--- src/rtl/sift_pkg.sv ---
// Shared definitions for the SIFT pixel pipeline: default image size,
// reader FSM encoding, and the pixel-plus-sideband bundle carried between stages.
package sift_pkg;

   localparam int IMG_WIDTH  = 400;
   localparam int IMG_HEIGHT = 300;
   localparam int PIX_W      = 8;
   localparam int BUNDLE_W   = PIX_W + 3;

   typedef enum logic [1:0] {
      ST_IDLE  = 2'd0,
      ST_READ  = 2'd1,
      ST_FLUSH = 2'd2,
      ST_DRAIN = 2'd3
   } state_t;

   typedef struct packed {
      logic             flush;
      logic             eol;
      logic             sof;
      logic [PIX_W-1:0] pix;
   } pix_bundle_t;

   // Counter width able to hold values 0..n-1, never narrower than one bit.
   function automatic int cnt_width(input int n);
      return (n <= 1) ? 1 : $clog2(n);
   endfunction

endpackage

--- src/rtl/pix_skid_fifo.sv ---
// Two-entry first-word-fall-through FIFO for pixel bundles; the head entry is a
// register so the consumer sees stable data while it holds off.
module pix_skid_fifo
   import sift_pkg::*;
#(
   parameter int DATA_W = BUNDLE_W
) (
   input  logic              i_clk,
   input  logic              i_clear,
   input  logic              i_push,
   input  logic [DATA_W-1:0] i_data,
   input  logic              i_pop,
   output logic [DATA_W-1:0] o_data,
   output logic [1:0]        o_count
);

   logic [DATA_W-1:0] r_head;
   logic [DATA_W-1:0] r_tail;
   logic [1:0]        r_count;
   logic              w_push;
   logic              w_pop;

   assign w_pop  = i_pop && (r_count != 2'd0);
   assign w_push = i_push && ((r_count != 2'd2) || w_pop);

   always_ff @(posedge i_clk) begin
      if (i_clear) begin
         // NOTE: the two entries are cleared too, so the registered outputs read 0 after reset.
         r_head  <= '0;
         r_tail  <= '0;
         r_count <= 2'd0;
      end else begin
         case ({w_push, w_pop})
            2'b10: begin
               if (r_count == 2'd0) r_head <= i_data;
               else                 r_tail <= i_data;
               r_count <= r_count + 2'd1;
            end
            2'b01: begin
               r_head  <= r_tail;
               r_count <= r_count - 2'd1;
            end
            2'b11: begin
               if (r_count == 2'd1) begin
                  r_head <= i_data;
               end else begin
                  r_head <= r_tail;
                  r_tail <= i_data;
               end
            end
            default: ;
         endcase
      end
   end

   assign o_data  = r_head;
   assign o_count = r_count;

endmodule

--- src/rtl/pixel_stream_source.sv ---
// Raster frame-buffer reader feeding the Gaussian blur: streams WIDTHxHEIGHT pixels
// from a synchronous-read memory, then FLUSH_COUNT zero pixels to drain line buffers.
module pixel_stream_source
   import sift_pkg::*;
#(
   parameter int WIDTH       = IMG_WIDTH,
   parameter int HEIGHT      = IMG_HEIGHT,
   parameter int FLUSH_COUNT = 2*WIDTH+2,
   parameter int ADDR_W      = 17
) (
   input  logic              Clk,
   input  logic              Reset,
   input  logic              Start,
   output logic              Busy,
   output logic              Done,
   output logic              Mem_rd,
   output logic [ADDR_W-1:0] Mem_addr,
   input  logic [7:0]        Mem_data,
   output logic [7:0]        Pix_out,
   output logic              Pix_valid,
   input  logic              Pix_ready,
   output logic              Pix_sof,
   output logic              Pix_eol,
   output logic              Pix_flush
);

   localparam int COL_W  = cnt_width(WIDTH);
   localparam int ROW_W  = cnt_width(HEIGHT);
   localparam int FCNT_W = cnt_width(FLUSH_COUNT + 1);

   localparam logic [COL_W-1:0]  COL_LAST  = COL_W'(WIDTH - 1);
   localparam logic [ROW_W-1:0]  ROW_LAST  = ROW_W'(HEIGHT - 1);
   localparam logic [FCNT_W-1:0] FCNT_LAST = (FLUSH_COUNT > 0) ? FCNT_W'(FLUSH_COUNT - 1) : '0;

   state_t              r_state;
   state_t              w_state_next;
   logic [ADDR_W-1:0]   r_addr;
   logic [COL_W-1:0]    r_col;
   logic [ROW_W-1:0]    r_row;
   logic [FCNT_W-1:0]   r_fcnt;
   logic                r_inflight;
   logic                r_if_sof;
   logic                r_if_eol;
   logic                r_if_flush;

   logic                w_issue_rd;
   logic                w_issue_zero;
   logic                w_done;
   logic                w_xfer;
   logic                w_room;
   logic                w_first;
   logic                w_eol;
   logic                w_last_pix;
   logic [1:0]          w_fifo_count;
   pix_bundle_t         w_push_bundle;
   pix_bundle_t         w_head;

   assign w_xfer     = Pix_valid && Pix_ready;
   assign w_first    = (r_row == '0) && (r_col == '0);
   assign w_eol      = (r_col == COL_LAST);
   assign w_last_pix = w_eol && (r_row == ROW_LAST);

   // Issue only if the pixel can land without overflowing the FIFO: the transfer
   // happening this cycle frees a slot, so Mem_rd depends on Pix_ready combinationally.
   assign w_room = (({1'b0, w_fifo_count} + {2'b00, r_inflight}) - {2'b00, w_xfer}) < 3'd2;

   always_ff @(posedge Clk) begin
      if (Reset) r_state <= ST_IDLE;
      else       r_state <= w_state_next;
   end

   always_comb begin
      // NOTE: every output of this block gets a default first, so no path can infer a latch.
      w_state_next = r_state;
      w_issue_rd   = 1'b0;
      w_issue_zero = 1'b0;
      w_done       = 1'b0;
      case (r_state)
         ST_IDLE: begin
            if (Start) w_state_next = ST_READ;
         end
         ST_READ: begin
            if (w_room) begin
               w_issue_rd = 1'b1;
               if (w_last_pix) w_state_next = ST_FLUSH;
            end
         end
         ST_FLUSH: begin
            if (FLUSH_COUNT == 0) begin
               w_state_next = ST_DRAIN;
            end else if (w_room) begin
               w_issue_zero = 1'b1;
               if (r_fcnt == FCNT_LAST) w_state_next = ST_DRAIN;
            end
         end
         ST_DRAIN: begin
            if ((w_fifo_count == 2'd0) && !r_inflight) begin
               w_done       = 1'b1;
               w_state_next = ST_IDLE;
            end
         end
         default: w_state_next = ST_IDLE;
      endcase
   end

   always_ff @(posedge Clk) begin
      if (Reset) begin
         r_addr     <= '0;
         r_col      <= '0;
         r_row      <= '0;
         r_fcnt     <= '0;
         r_inflight <= 1'b0;
         r_if_sof   <= 1'b0;
         r_if_eol   <= 1'b0;
         r_if_flush <= 1'b0;
      end else begin
         r_inflight <= w_issue_rd || w_issue_zero;
         r_if_sof   <= w_issue_rd && w_first;
         r_if_eol   <= w_issue_rd && w_eol;
         r_if_flush <= w_issue_zero;
         if ((r_state == ST_IDLE) && Start) begin
            r_addr <= '0;
            r_col  <= '0;
            r_row  <= '0;
            r_fcnt <= '0;
         end else begin
            if (w_issue_rd) begin
               r_addr <= r_addr + ADDR_W'(1);
               if (w_eol) begin
                  r_col <= '0;
                  r_row <= r_row + ROW_W'(1);
               end else begin
                  r_col <= r_col + COL_W'(1);
               end
            end
            if (w_issue_zero) r_fcnt <= r_fcnt + FCNT_W'(1);
         end
      end
   end

   // Zero pixels travel the same one-cycle path as reads so ordering is uniform.
   always_comb begin
      w_push_bundle.flush = r_if_flush;
      w_push_bundle.eol   = r_if_eol;
      w_push_bundle.sof   = r_if_sof;
      w_push_bundle.pix   = r_if_flush ? 8'h00 : Mem_data;
   end

   pix_skid_fifo #(
      .DATA_W (BUNDLE_W)
   ) u_fifo (
      .i_clk   (Clk),
      .i_clear (Reset),
      .i_push  (r_inflight),
      .i_data  (w_push_bundle),
      .i_pop   (w_xfer),
      .o_data  (w_head),
      .o_count (w_fifo_count)
   );

   assign Pix_valid = (w_fifo_count != 2'd0);
   assign Pix_out   = w_head.pix;
   assign Pix_sof   = w_head.sof;
   assign Pix_eol   = w_head.eol;
   assign Pix_flush = w_head.flush;
   assign Mem_rd    = w_issue_rd;
   assign Mem_addr  = r_addr;
   assign Busy      = (r_state != ST_IDLE);
   assign Done      = w_done;

endmodule

--- config.mk ---
export PLATFORM = ihp-sg13g2
export DESIGN_NAME = pixel_stream_source
export DESIGN_NICKNAME = d
export VERILOG_FILES = /design/src/rtl/sift_pkg.sv /design/src/rtl/pix_skid_fifo.sv /design/src/rtl/pixel_stream_source.sv
export SDC_FILE = /design/constraint.sdc
export NUM_CORES = 1
export LEC_CHECK = 0
export BUFFER_PORTS_ARGS = -buffer_cell sg13g2_buf_4
export CAP_MARGIN = 40
export CORE_ASPECT_RATIO = 0.5
export CORE_MARGIN = 20
export CORE_UTILIZATION = 40
export CTS_CLUSTER_DIAMETER = 120
export CTS_CLUSTER_SIZE = 7
export DETAILED_ROUTE_END_ITERATION = 16
export HOLD_SLACK_MARGIN = 0.05
export PLACE_DENSITY = 0.62
export RECOVER_POWER = 50
export SETUP_SLACK_MARGIN = 0.5
export SLEW_MARGIN = 40
export SYNTH_ARGS = -nofsm -noshare
export SYNTH_HDL_FRONTEND = slang
export SYNTH_SLANG_ARGS = --single-unit
export TNS_END_PERCENT = 5
--- constraint.sdc ---
create_clock -name Clk -period 1.3 [get_ports Clk]
set_clock_uncertainty 0.05 [all_clocks]
set_input_delay 0.26 -clock Clk [delete_from_list [all_inputs] [get_ports Clk]]
set_output_delay 0.26 -clock Clk [all_outputs]
set_load 0.02 [all_outputs]
==> impl_metrics.py, run 1 <==
metrics = {
    "run_status": {
        "status": "finished with violations",
        "violations": "max-fanout violations, negative setup slack",
    },
    "floorplan": {
        "initial_utilization_pct": 42.8,
        "well_tap_count": 0,
        "dieArea_mm2": 0.0319,
        "ios": 44,
        "rows": 24,
        "die_h_um": 137,
        "die_x_um": 234,
        "core_mm2": 0.0175,
    },
    "timing": {
        "final_hold_viol_count": 0,
        "setup_viol": 6,
        "whs_ns": 0.157,
        "rsz0062_at_grt": "yes",
        "min_period_ns": 1.33,
        "tightestPinTransition_ns": 0.229,
        "finalMaxSlewViolations": 0,
        "final.setup.tns_ns": -0.0566,
        "drv_fanout": 1,
        "fin_crit_sh_pct": 102,
        "fin_ws_ns": -0.0264,
        "timing.fmax_mhz": 754,
        "slew_headroom_pct": 90.9,
    },
    "synthesis": {
        "synthFlopType": "dfrbpq_1",
        "synth.most_common_cell": "dfrbpq_1",
        "yosysSeqAreaShare_pct": 49.0,
        "ys_ff_latch": 75,
        "ys_top_cells_by_area": "dfrbpq_1 (49%), nor2_1 (6.5%), xnor2_1 (4.8%)",
        "yosys.area.top_type": "dfrbpq_1",
        "synthCells": 449,
        "yosysTopAreaCellShare_pct": 49.0,
        "synth_common_cells": "dfrbpq_1 (75), nor2_1 (67), nand2_1 (25), xnor2_1 (25), nand3_1 (24)",
        "yosysUniqueCellTypes": 33,
        "syn-cell-area_mm2": 0.00749,
        "yosys_warnings": 1,
        "synth_area_per_cell_um2": 16.7,
    },
    "cts": {
        "cts.sinks": 75,
        "holdBufCountCts": 0,
        "path_clk_slew_ns": 0.03,
        "cts_tree": "built",
        "cts_root_buf": "buf_8",
        "numCtsBuffers": 17,
        "clk_latency_ns": 0.30,
        "htree_levels": 4,
        "clockBufferDepth": 2,
    },
    "setup_path": {
        "cp.arrival_ns": 1.02,
        "required_ns": 0.99,
        "worstPathMaxFanout": 3,
        "start_kind": "register",
        "cp-end-kind": "output pin",
        "crit_type": "register to output pin",
    },
    "layout": {
        "nFillCells": 946,
        "final_util_pct": 60.0,
        "fin_nets": 630,
        "multi_input_area_mm2": 0.00346,
        "final_cells": 631,
        "final_area_mm2": 0.0105,
        "area_growth_pct": 40.3,
        "area.sequential_mm2": 0.00368,
        "drive_gt1_share_pct": 20.9,
        "n_antenna_cell": 0,
    },
    "drt": {
        "ant_nets": 0,
        "routedWlPerCell_um": 21.5,
        "drtPass1Iterations": 4,
        "first_iter_violations": 144,
        "num_vias": 3365,
        "totalWireLength_um": 13600,
        "drc": 0,
        "via_per_inst": 5.33,
    },
    "place": {
        "dp_cells": 588,
        "dp_slack_ns": -0.00931,
        "port_buffers": 43,
        "hpwl_um": 9960,
        "place.gp.congestion": 0.503,
        "place_area_mm2": 0.00880,
    },
    "pwr": {
        "p_leak_nw": 513,
        "vdd_drop_max_v": 0.00868,
        "p_per_area_mw_per_mm2": 611,
        "p_total_mw": 6.42,
    },
    "global_route": {
        "grt_overflow": 0,
        "grt_pass1_vias": 3511,
        "antenna_found_initial": 0,
        "grt_pass1_wl_um": 21600,
        "grt_max_degree": 17,
        "grtUsageTotal_pct": 5.90,
    },
    "job": {
        "cap_violations": 0,
    },
    "hold_path": {
        "hp-class": "input pin to register",
    },
}
## path summary, 6_finish.rpt
kind | slack (ns) | end | from | cells past startpoint
hold reg to reg | 0.25 | u_fifo.r_tail[7] | u_fifo.r_tail[7] | 2
hold / removal | 0.16 | r_state[0] | Reset | 3
setup reg to reg | -0.02 | Mem_addr[12] | u_fifo.o_count[0] | 8
setup / recovery | -0.03 | Mem_rd | u_fifo.o_count[0] | 5
## critical path, cell delays in order (launching register included)
cell      delay [ns]
dfrbpq_2        0.19
o21ai_1         0.16
a21oi_2         0.10
buf_2           0.10
nor2_2          0.08
buf_8           0.10
## state kept, by name (all words and copies together), names as in the netlist
| name | count |
|---|---|
| u_fifo.o_data | 11 |
| r_inflight | 1 |
| Mem_addr | 17 |
| r_if_flush | 1 |
| r_if_eol | 1 |
| r_if_sof | 1 |
| u_fifo.r_tail | 11 |
| r_state | 2 |
| r_row | 9 |
| r_fcnt | 10 |
| u_fifo.o_count | 2 |
| r_col | 9 |
## logic make-up (layout without fill, tap and decap cells)
logic type,Yosys count,in the layout,synth area share [%]
AO/OA/AOI/OAI,48,48,6.54
XOR/XNOR,31,31,6.01
buffers and inverters,55,163,6.83
flip-flops,75,75,49.0
multiplexers,18,18,4.36
other,1,75,0.0969
AND/OR/NAND/NOR,221,221,27.1
## area by class of cell
class	instances	share of cell area, %
clock buffers	27	7.82
clock inverters	5	0.259
inverters	14	0.725
multi-input cells	318	32.9
flip-flops and latches	75	35.0
tie cells	75	5.18
repair buffers	117	18.1
## cell usage in the layout (no fill, tap or decap), types with 2 or more instances in the layout
cell type / instances
tiehi: 75
a21oi_1: 15
buf_16: 23
and4_1: 6
or4_1: 4
nor3_1: 17
nand4_1: 17
nor3_2: 5
dfrbpq_1: 72
a21o_1: 2
or3_1: 11
buf_4: 22
nand2_1: 24
nor2_1: 63
nor4_2: 9
buf_2: 13
a21oi_2: 11
buf_1: 48
buf_8: 38
xnor2_1: 25
inv_1: 19
nor2_2: 5
nand3_1: 24
a221oi_1: 2
mux2_1: 18
dfrbpq_2: 3
nor2b_1: 12
nor4_1: 8
nand3b_1: 2
nand2b_1: 5
o21ai_1: 17
xor2_1: 6
and2_1: 5
## per-layer routing
metal	vias to the layer above	wire [um]	GRT usage, %
Metal5	-	0	0
Metal1	1875	-	-
Metal4	0	183	0
Metal2	1458	7070	13.8
Metal3	32	6330	10.2
## power breakdown
group | internal (mW) | switching [mW]
sequential | 3.20 | 0.0251
combinational | 0.233 | 0.221
clock | 1.94 | 0.811
total | 5.37 | 1.06
## what timing repair did
| item | CTS | global route |
|---|---|---|
| setup endpoints to repair | 107 | 107 |
| resized for setup | 104 | 26 |
| pin swaps | 36 | 42 |
| setup buffers | 9 | 2 |
No activity file was read; power rests on OpenSTA's default activity.
==> run 2: changes to the inputs <==
--- a/config.mk
+++ b/config.mk
@@ -7,7 +7,6 @@
 export LEC_CHECK = 0
 export BUFFER_PORTS_ARGS = -buffer_cell sg13g2_buf_4
 export CAP_MARGIN = 40
-export CORE_ASPECT_RATIO = 0.5
 export CORE_MARGIN = 20
 export CORE_UTILIZATION = 40
 export CTS_CLUSTER_DIAMETER = 120
==> run 2 against run 1 <==
Compared with the run above:
- clock power down 40%
- the run still ends with max-fanout violations, negative setup slack unresolved
- die area down 2.1%
- core utilization down 4.0 points
- fmax down 1.9%
- routed wire length up 0.30%
- global-route usage up 0.20 points
- critical path depth unchanged
- non-clock buffer count up 4
==> impl_metrics.py, run 2 (synthesis results as in run 1) <==
metrics = {
    "setup_path": {
        "cp_num_cells": 5,
        "cp_cell_sequence": "o21ai_1 > a21oi_2 > buf_8 > nor2_2 > buf_8",
        "r2r-end": "r_state[0]",
        "rrSetupSlack_ns": -0.04,
        "start_kind": "register",
        "rr_worst_depth": 8,
        "cp.arrival_ns": 1.04,
        "cpPeakStageDelay_ns": 0.19,
        "reg2reg_from": "u_fifo.o_count[1]",
        "cp-end-kind": "output pin",
        "slowest_stage": "dfrbpq_2",
        "crit_top_cell": "buf_8",
        "worstPathMaxFanout": 3,
        "crit_type": "register to output pin",
        "critical_path.top_delay_family": "compound AO/OA/AOI/OAI gates",
        "required_ns": 0.99,
        "cp_num_buf_inv": 2,
    },
    "drt": {
        "routedWlPerCell_um": 21.5,
        "first_iter_violations": 160,
        "ant_nets": 0,
        "num_vias": 3466,
        "drtPass1Iterations": 5,
        "wl_metal4_um": 202,
        "dr_wl_metal3_um": 5720,
        "via_per_inst": 5.46,
        "drt-metal2-wl_um": 7710,
        "totalWireLength_um": 13600,
        "drc": 0,
    },
    "run_status": {
        "violations": "max-fanout violations, negative setup slack",
        "status": "finished with violations",
    },
    "hold_path": {
        "hp-start": "Mem_data[6]",
        "hold_end": "u_fifo.r_tail[6]",
        "hp-class": "input pin to register",
        "hold_depth": 4,
    },
    "global_route": {
        "grt_max_degree": 17,
        "grt_pass1_vias": 3653,
        "grtUsageTotal_pct": 6.10,
        "grt_overflow": 0,
        "antenna_found_initial": 0,
        "grt_pass1_wl_um": 22200,
    },
    "timing": {
        "tightestPinTransition_ns": 0.285,
        "final_hold_viol_count": 0,
        "fin_crit_sh_pct": 104,
        "slew_headroom_pct": 88.6,
        "rsz0062_at_grt": "yes",
        "timing.fmax_mhz": 739,
        "fin_ws_ns": -0.0527,
        "min_period_ns": 1.35,
        "drv_fanout": 1,
        "setup_viol": 17,
        "whs_ns": 0.151,
        "finalMaxSlewViolations": 0,
    },
    "layout": {
        "multi_input_area_mm2": 0.00343,
        "largest_reg_flops": 17,
        "fin_nets": 634,
        "layout_common_cells": "tiehi (75), dfrbpq_1 (69), nor2_1 (66), buf_8 (54), buf_1 (50)",
        "nFillCells": 983,
        "final_util_pct": 56.0,
        "area.sequential_mm2": 0.00369,
        "mostFrequentLayoutCell": "tiehi",
        "final_cells": 635,
        "drive_gt1_share_pct": 20.5,
        "area_growth_pct": 34.9,
        "n_antenna_cell": 0,
    },
    "floorplan": {
        "rows": 35,
        "dieArea_mm2": 0.0313,
        "die_x_um": 177,
        "core_mm2": 0.0180,
        "ios": 44,
        "die_h_um": 177,
        "well_tap_count": 0,
        "initial_utilization_pct": 41.5,
    },
    "place": {
        "dp_slack_ns": 0.0147,
        "place.gp.congestion": 0.493,
        "dp_cells": 586,
        "hpwl_um": 9780,
        "port_buffers": 43,
    },
    "cts": {
        "cts_tree": "built",
        "clk_latency_ns": 0.33,
        "path_clk_slew_ns": 0.03,
        "cts.sinks": 75,
        "clockBufferDepth": 2,
        "numCtsBuffers": 17,
        "cts_root_buf": "buf_4",
        "htree_levels": 4,
    },
    "pwr": {
        "vdd_drop_max_v": 0.00626,
        "p_per_area_mw_per_mm2": 525,
        "p_leak_nw": 565,
    },
    "job": {
        "cap_violations": 0,
    },
}
-- run 2: cell count changes in the layout (fill, tap and decap cells not counted), moves of 2 or more --
cell,delta
buf_16,-18
dfrbpq_1,-3
buf_2,+4
dfrbpq_2,+3
nor2_1,+3
buf_8,+16
a21oi_2,-3
buf_1,+2
nor2_2,-3
a21oi_1,+3
-- run 2: metrics by stage --
stage / TNS, ns / power (mW) / area, um^2
after global placement: 0 / 3.60 / 8730
after floorplan: 0 / 3.47 / 8040
after detailed placement: 0 / 3.60 / 8730
after global routing: -2.47 / 5.49 / 10100
final: -0.507 / 5.30 / 10100
after CTS: -0.573 / 5.35 / 10000
-- run 2: repair_timing --
| action | 4_1_cts | 5_1_grt |
|---|---|---|
| hold buffers | 1 | 0 |
| pin swaps | 23 | 25 |
| resized for setup | 106 | 19 |
| endpoints found under the setup margin | 107 | 107 |
| setup buffers | 13 | 3 |
| cloned | 0 | 0 |
| endpoints found under the hold margin | 4 | 0 |
-- run 2: layout make-up --
class | instances | area share, %
multi-input combinational | 318 | 34.0
clock inverter | 5 | 0.269
inverter | 14 | 0.754
tie | 75 | 5.39
timing repair buffer | 121 | 18.5
sequential | 75 | 36.5
clock buffer | 27 | 4.60
-- run 2: per-layer routing --
metal | share of wire [%] | track usage [%]
Metal5 | 0 | 0
Metal4 | 1.5 | 0
Metal3 | 42 | 9.57
Metal2 | 57 | 15.5
-- run 2: worst min-delay path, stage by stage --
cell and delay [ns]:
buf_4 0.05, nor2b_1 0.07, nand3_1 0.05, a21oi_1 0.06
-- run 2: worst max path at each step --
stage          slack (ns)              start            to
2_1_floorplan        0.03           r_col[1]      r_row[3]
3_3_place_gp         0.02        Mem_addr[9]  Mem_addr[16]
3_5_place_dp         0.01         r_inflight      r_row[6]
4_1_cts             -0.08         r_inflight        Mem_rd
5_1_grt             -0.16         r_state[0]        Mem_rd
6_report            -0.05  u_fifo.o_count[0]        Mem_rd
-- run 2: power by group --
group / switching [mW] / total (mW) / internal (mW)
clock: 0.639 / 1.66 / 1.02
combinational: 0.211 / 0.422 / 0.211
sequential: 0.0267 / 3.22 / 3.19
==> run 3: changes to the inputs <==
--- a/config.mk
+++ b/config.mk
@@ -19,5 +19,6 @@
 export SLEW_MARGIN = 40
 export SYNTH_ARGS = -nofsm -noshare
 export SYNTH_HDL_FRONTEND = slang
+export SYNTH_HIERARCHICAL = 1
 export SYNTH_SLANG_ARGS = --single-unit
 export TNS_END_PERCENT = 5
==> run 3 against run 2 <==
Compared with the run above:
- the run still ends with max-fanout violations, negative setup slack unresolved
- fmax fell by 3.3%
- global-route usage increased by 0.43 points
- power is 0.22% higher
- largest cell class is now multi-input combinational cells
- core utilization increased by 0.88 points
- synthesized cell count up 1.6%
- worst setup slack lost 0.046 ns
- flip-flop and latch count unchanged
- combinational power about the same
- cell count grew 2.4%
- first-iteration DRC count is 23% higher
==> impl_metrics.py, run 3 <==
metrics = {
    "run_status": {
        "status": "finished with violations",
        "violations": "max-fanout violations, negative setup slack",
    },
    "drt": {
        "totalWireLength_um": 14600,
        "drtPass1Iterations": 4,
        "num_vias": 3665,
        "ant_nets": 0,
        "routedWlPerCell_um": 22.4,
        "first_iter_violations": 196,
        "drc": 0,
        "via_per_inst": 5.64,
        "top_layer_used": "Metal4",
        "drt-metal2-wl_um": 8380,
        "wl_metal4_um": 305,
        "dr_wl_metal3_um": 5910,
    },
    "layout": {
        "multi_input_area_mm2": 0.00378,
        "fin_nets": 649,
        "nFillCells": 1000,
        "layout_common_cells": "tiehi (75), dfrbpq_1 (71), buf_1 (55), nor2_1 (53), buf_8 (51)",
        "mostFrequentLayoutCell": "tiehi",
        "area_growth_pct": 36.0,
        "drive_gt1_share_pct": 20.8,
        "largest_reg_flops": 17,
        "final_area_mm2": 0.0103,
        "n_antenna_cell": 0,
        "area.sequential_mm2": 0.00368,
    },
    "cts": {
        "numCtsBuffers": 17,
        "cts.sinks": 75,
        "path_clk_slew_ns": 0.03,
        "clockBufferDepth": 2,
        "cts_tree": "built",
        "clk_latency_ns": 0.33,
        "cts_root_buf": "buf_4",
        "htree_levels": 4,
    },
    "synthesis": {
        "synth_xor_area_share_pct": 7.83,
        "synth-simple-area-share_pct": 27.5,
        "yosysSeqAreaShare_pct": 48.4,
        "ys_ff_latch": 75,
        "synth_area_per_cell_um2": 16.7,
        "synthCells": 456,
        "yosysTopAreaCellShare_pct": 48.4,
        "synth_comb_area_leader": "simple AND/OR/NAND/NOR gates",
        "yosys_warnings": 4,
        "syn-cell-area_mm2": 0.00760,
        "synth.most_common_cell": "dfrbpq_1",
        "synthMuxAreaShare_pct": 3.37,
        "synthFlopType": "dfrbpq_1",
        "yosysUniqueCellTypes": 36,
        "yosys.area.top_type": "dfrbpq_1",
        "synth_compound_area_share_pct": 8.09,
        "synth_common_cells": "dfrbpq_1 (75), nor2_1 (58), nor4_1 (29)",
        "ys_top_cells_by_area": "dfrbpq_1 (48%), nor2_1 (5.5%), xnor2_1 (5.0%)",
    },
    "setup_path": {
        "cp_cell_sequence": "o21ai_1 > a21oi_2 > buf_8 > nor2_2 > buf_8",
        "worstPathMaxFanout": 4,
        "cp-startpoint": "u_fifo/o_count[0]",
        "cpPeakStageDelay_ns": 0.20,
        "start_kind": "register",
        "crit_type": "register to output pin",
        "reg2reg_from": "Mem_addr[2]",
        "slowest_stage": "dfrbpq_2",
        "required_ns": 0.99,
        "cp-end-kind": "output pin",
        "cp.arrival_ns": 1.09,
        "crit_top_cell": "buf_8",
    },
    "hold_path": {
        "hp-class": "input pin to register",
        "hp-start": "Reset",
    },
    "timing": {
        "fin_crit_sh_pct": 108,
        "drv_fanout": 1,
        "slew_headroom_pct": 89.5,
        "tightestPinTransition_ns": 0.263,
        "fin_ws_ns": -0.0988,
        "min_period_ns": 1.40,
        "setup_viol": 14,
        "final_hold_viol_count": 0,
        "rsz0062_at_grt": "yes",
        "final.setup.tns_ns": -0.341,
        "finalMaxSlewViolations": 0,
        "timing.fmax_mhz": 715,
    },
    "pwr": {
        "p_leak_nw": 554,
        "p_per_area_mw_per_mm2": 514,
        "vdd_drop_max_v": 0.0205,
    },
    "place": {
        "place.gp.congestion": 0.488,
        "place_area_mm2": 0.00900,
        "hpwl_um": 10900,
        "port_buffers": 43,
    },
    "floorplan": {
        "well_tap_count": 0,
        "rows": 35,
        "die_x_um": 178,
        "dieArea_mm2": 0.0316,
        "core_mm2": 0.0182,
        "die_h_um": 178,
        "initial_utilization_pct": 41.8,
        "ios": 44,
    },
    "global_route": {
        "grt_pass1_wl_um": 23800,
        "grt_max_degree": 17,
        "antenna_found_initial": 0,
        "grt_pass1_vias": 3744,
        "grtUsageTotal_pct": 6.53,
        "grt_overflow": 0,
    },
    "job": {
        "cap_violations": 0,
    },
}
run 3: cell count changes in the layout (fill, tap and decap cells not counted), moves of 6 or more:
cell | previous run | this run
nor4_1 | 7 | 18
nor2b_1 | 12 | 21
a21o_1 | 2 | 15
nor3_1 | 18 | 11
nor2_1 | 66 | 53
or3_1 | 11 | 1
a21oi_1 | 18 | 12
xor2_1 | 6 | 15
run 3: cell families after synthesis:
logic type                after synthesis
and+or+nand+nor                       223
xor gates and xnor gates               41
DFF                                    75
other                                   2
muxes                                  14
AOI/OAI and AO/OA                      57
buffers and inverters                  44
run 3: worst max-delay path, delay by kind of cell (launching register included):
family | cells | cell delay (ns)
AO/OA/AOI/OAI | 2 | 0.28
flip-flops | 1 | 0.20
buffers and inverters | 2 | 0.20
AND/OR/NAND/NOR | 1 | 0.08
run 3: metal layers:
layer / track usage [%] / vias up
Metal1: - / 1954
Metal4: 0.0577 / 0
Metal5: 0 / -
Metal3: 9.41 / 54
Metal2: 17.7 / 1657
run 3: final cells by class:
class,count,area share (%)
Clock buffer,27,4.49
Clock inverter,5,0.263
Inverter,17,1.02
Multi-Input combinational cell,335,36.6
Sequential cell,75,35.6
Tie cell,75,5.27
Timing Repair Buffer,116,16.8
run 3: final timing paths:
| check | endpoint | slack (ns) | cells past startpoint |
|---|---|---|---|
| setup reg to reg | Mem_addr[12] | -0.04 | 7 |
| setup / recovery | Mem_rd | -0.1 | 5 |
| hold reg to reg | u_fifo/o_data[4] | 0.26 | 2 |
| hold / removal | r_if_sof | 0.13 | 4 |
run 3: what timing repair did:
action | in CTS | in global routing
gates resized for setup | 121 | 18
pin swaps | 32 | 32
endpoints found under the hold margin | 2 | 0
setup buffers | 8 | 2
hold buffers | 1 | 0
endpoints found under the setup margin | 107 | 107
run 3: power by group:
part	switching [mW]	internal (mW)
logic	0.213	0.206
registers	0.0264	3.17
clock network	0.671	1.02
run 3: through the flow:
stage | setup slack, ns | util [%] | power (mW) | hold WS [ns] | instances
3_5_place_dp | -0.0781 | 49.5 | 3.57 | 0.255 | 607
2_1_floorplan | 0.100 | - | 3.44 | 0.229 | 529
5_1_grt | -0.159 | 56.9 | 5.50 | 0.114 | 650
3_3_place_gp | 0.0219 | 49.5 | 3.57 | 0.246 | 607
6_report | -0.0988 | 56.9 | 5.32 | 0.127 | 650
4_1_cts | -0.103 | 56.7 | 5.37 | 0.114 | 648
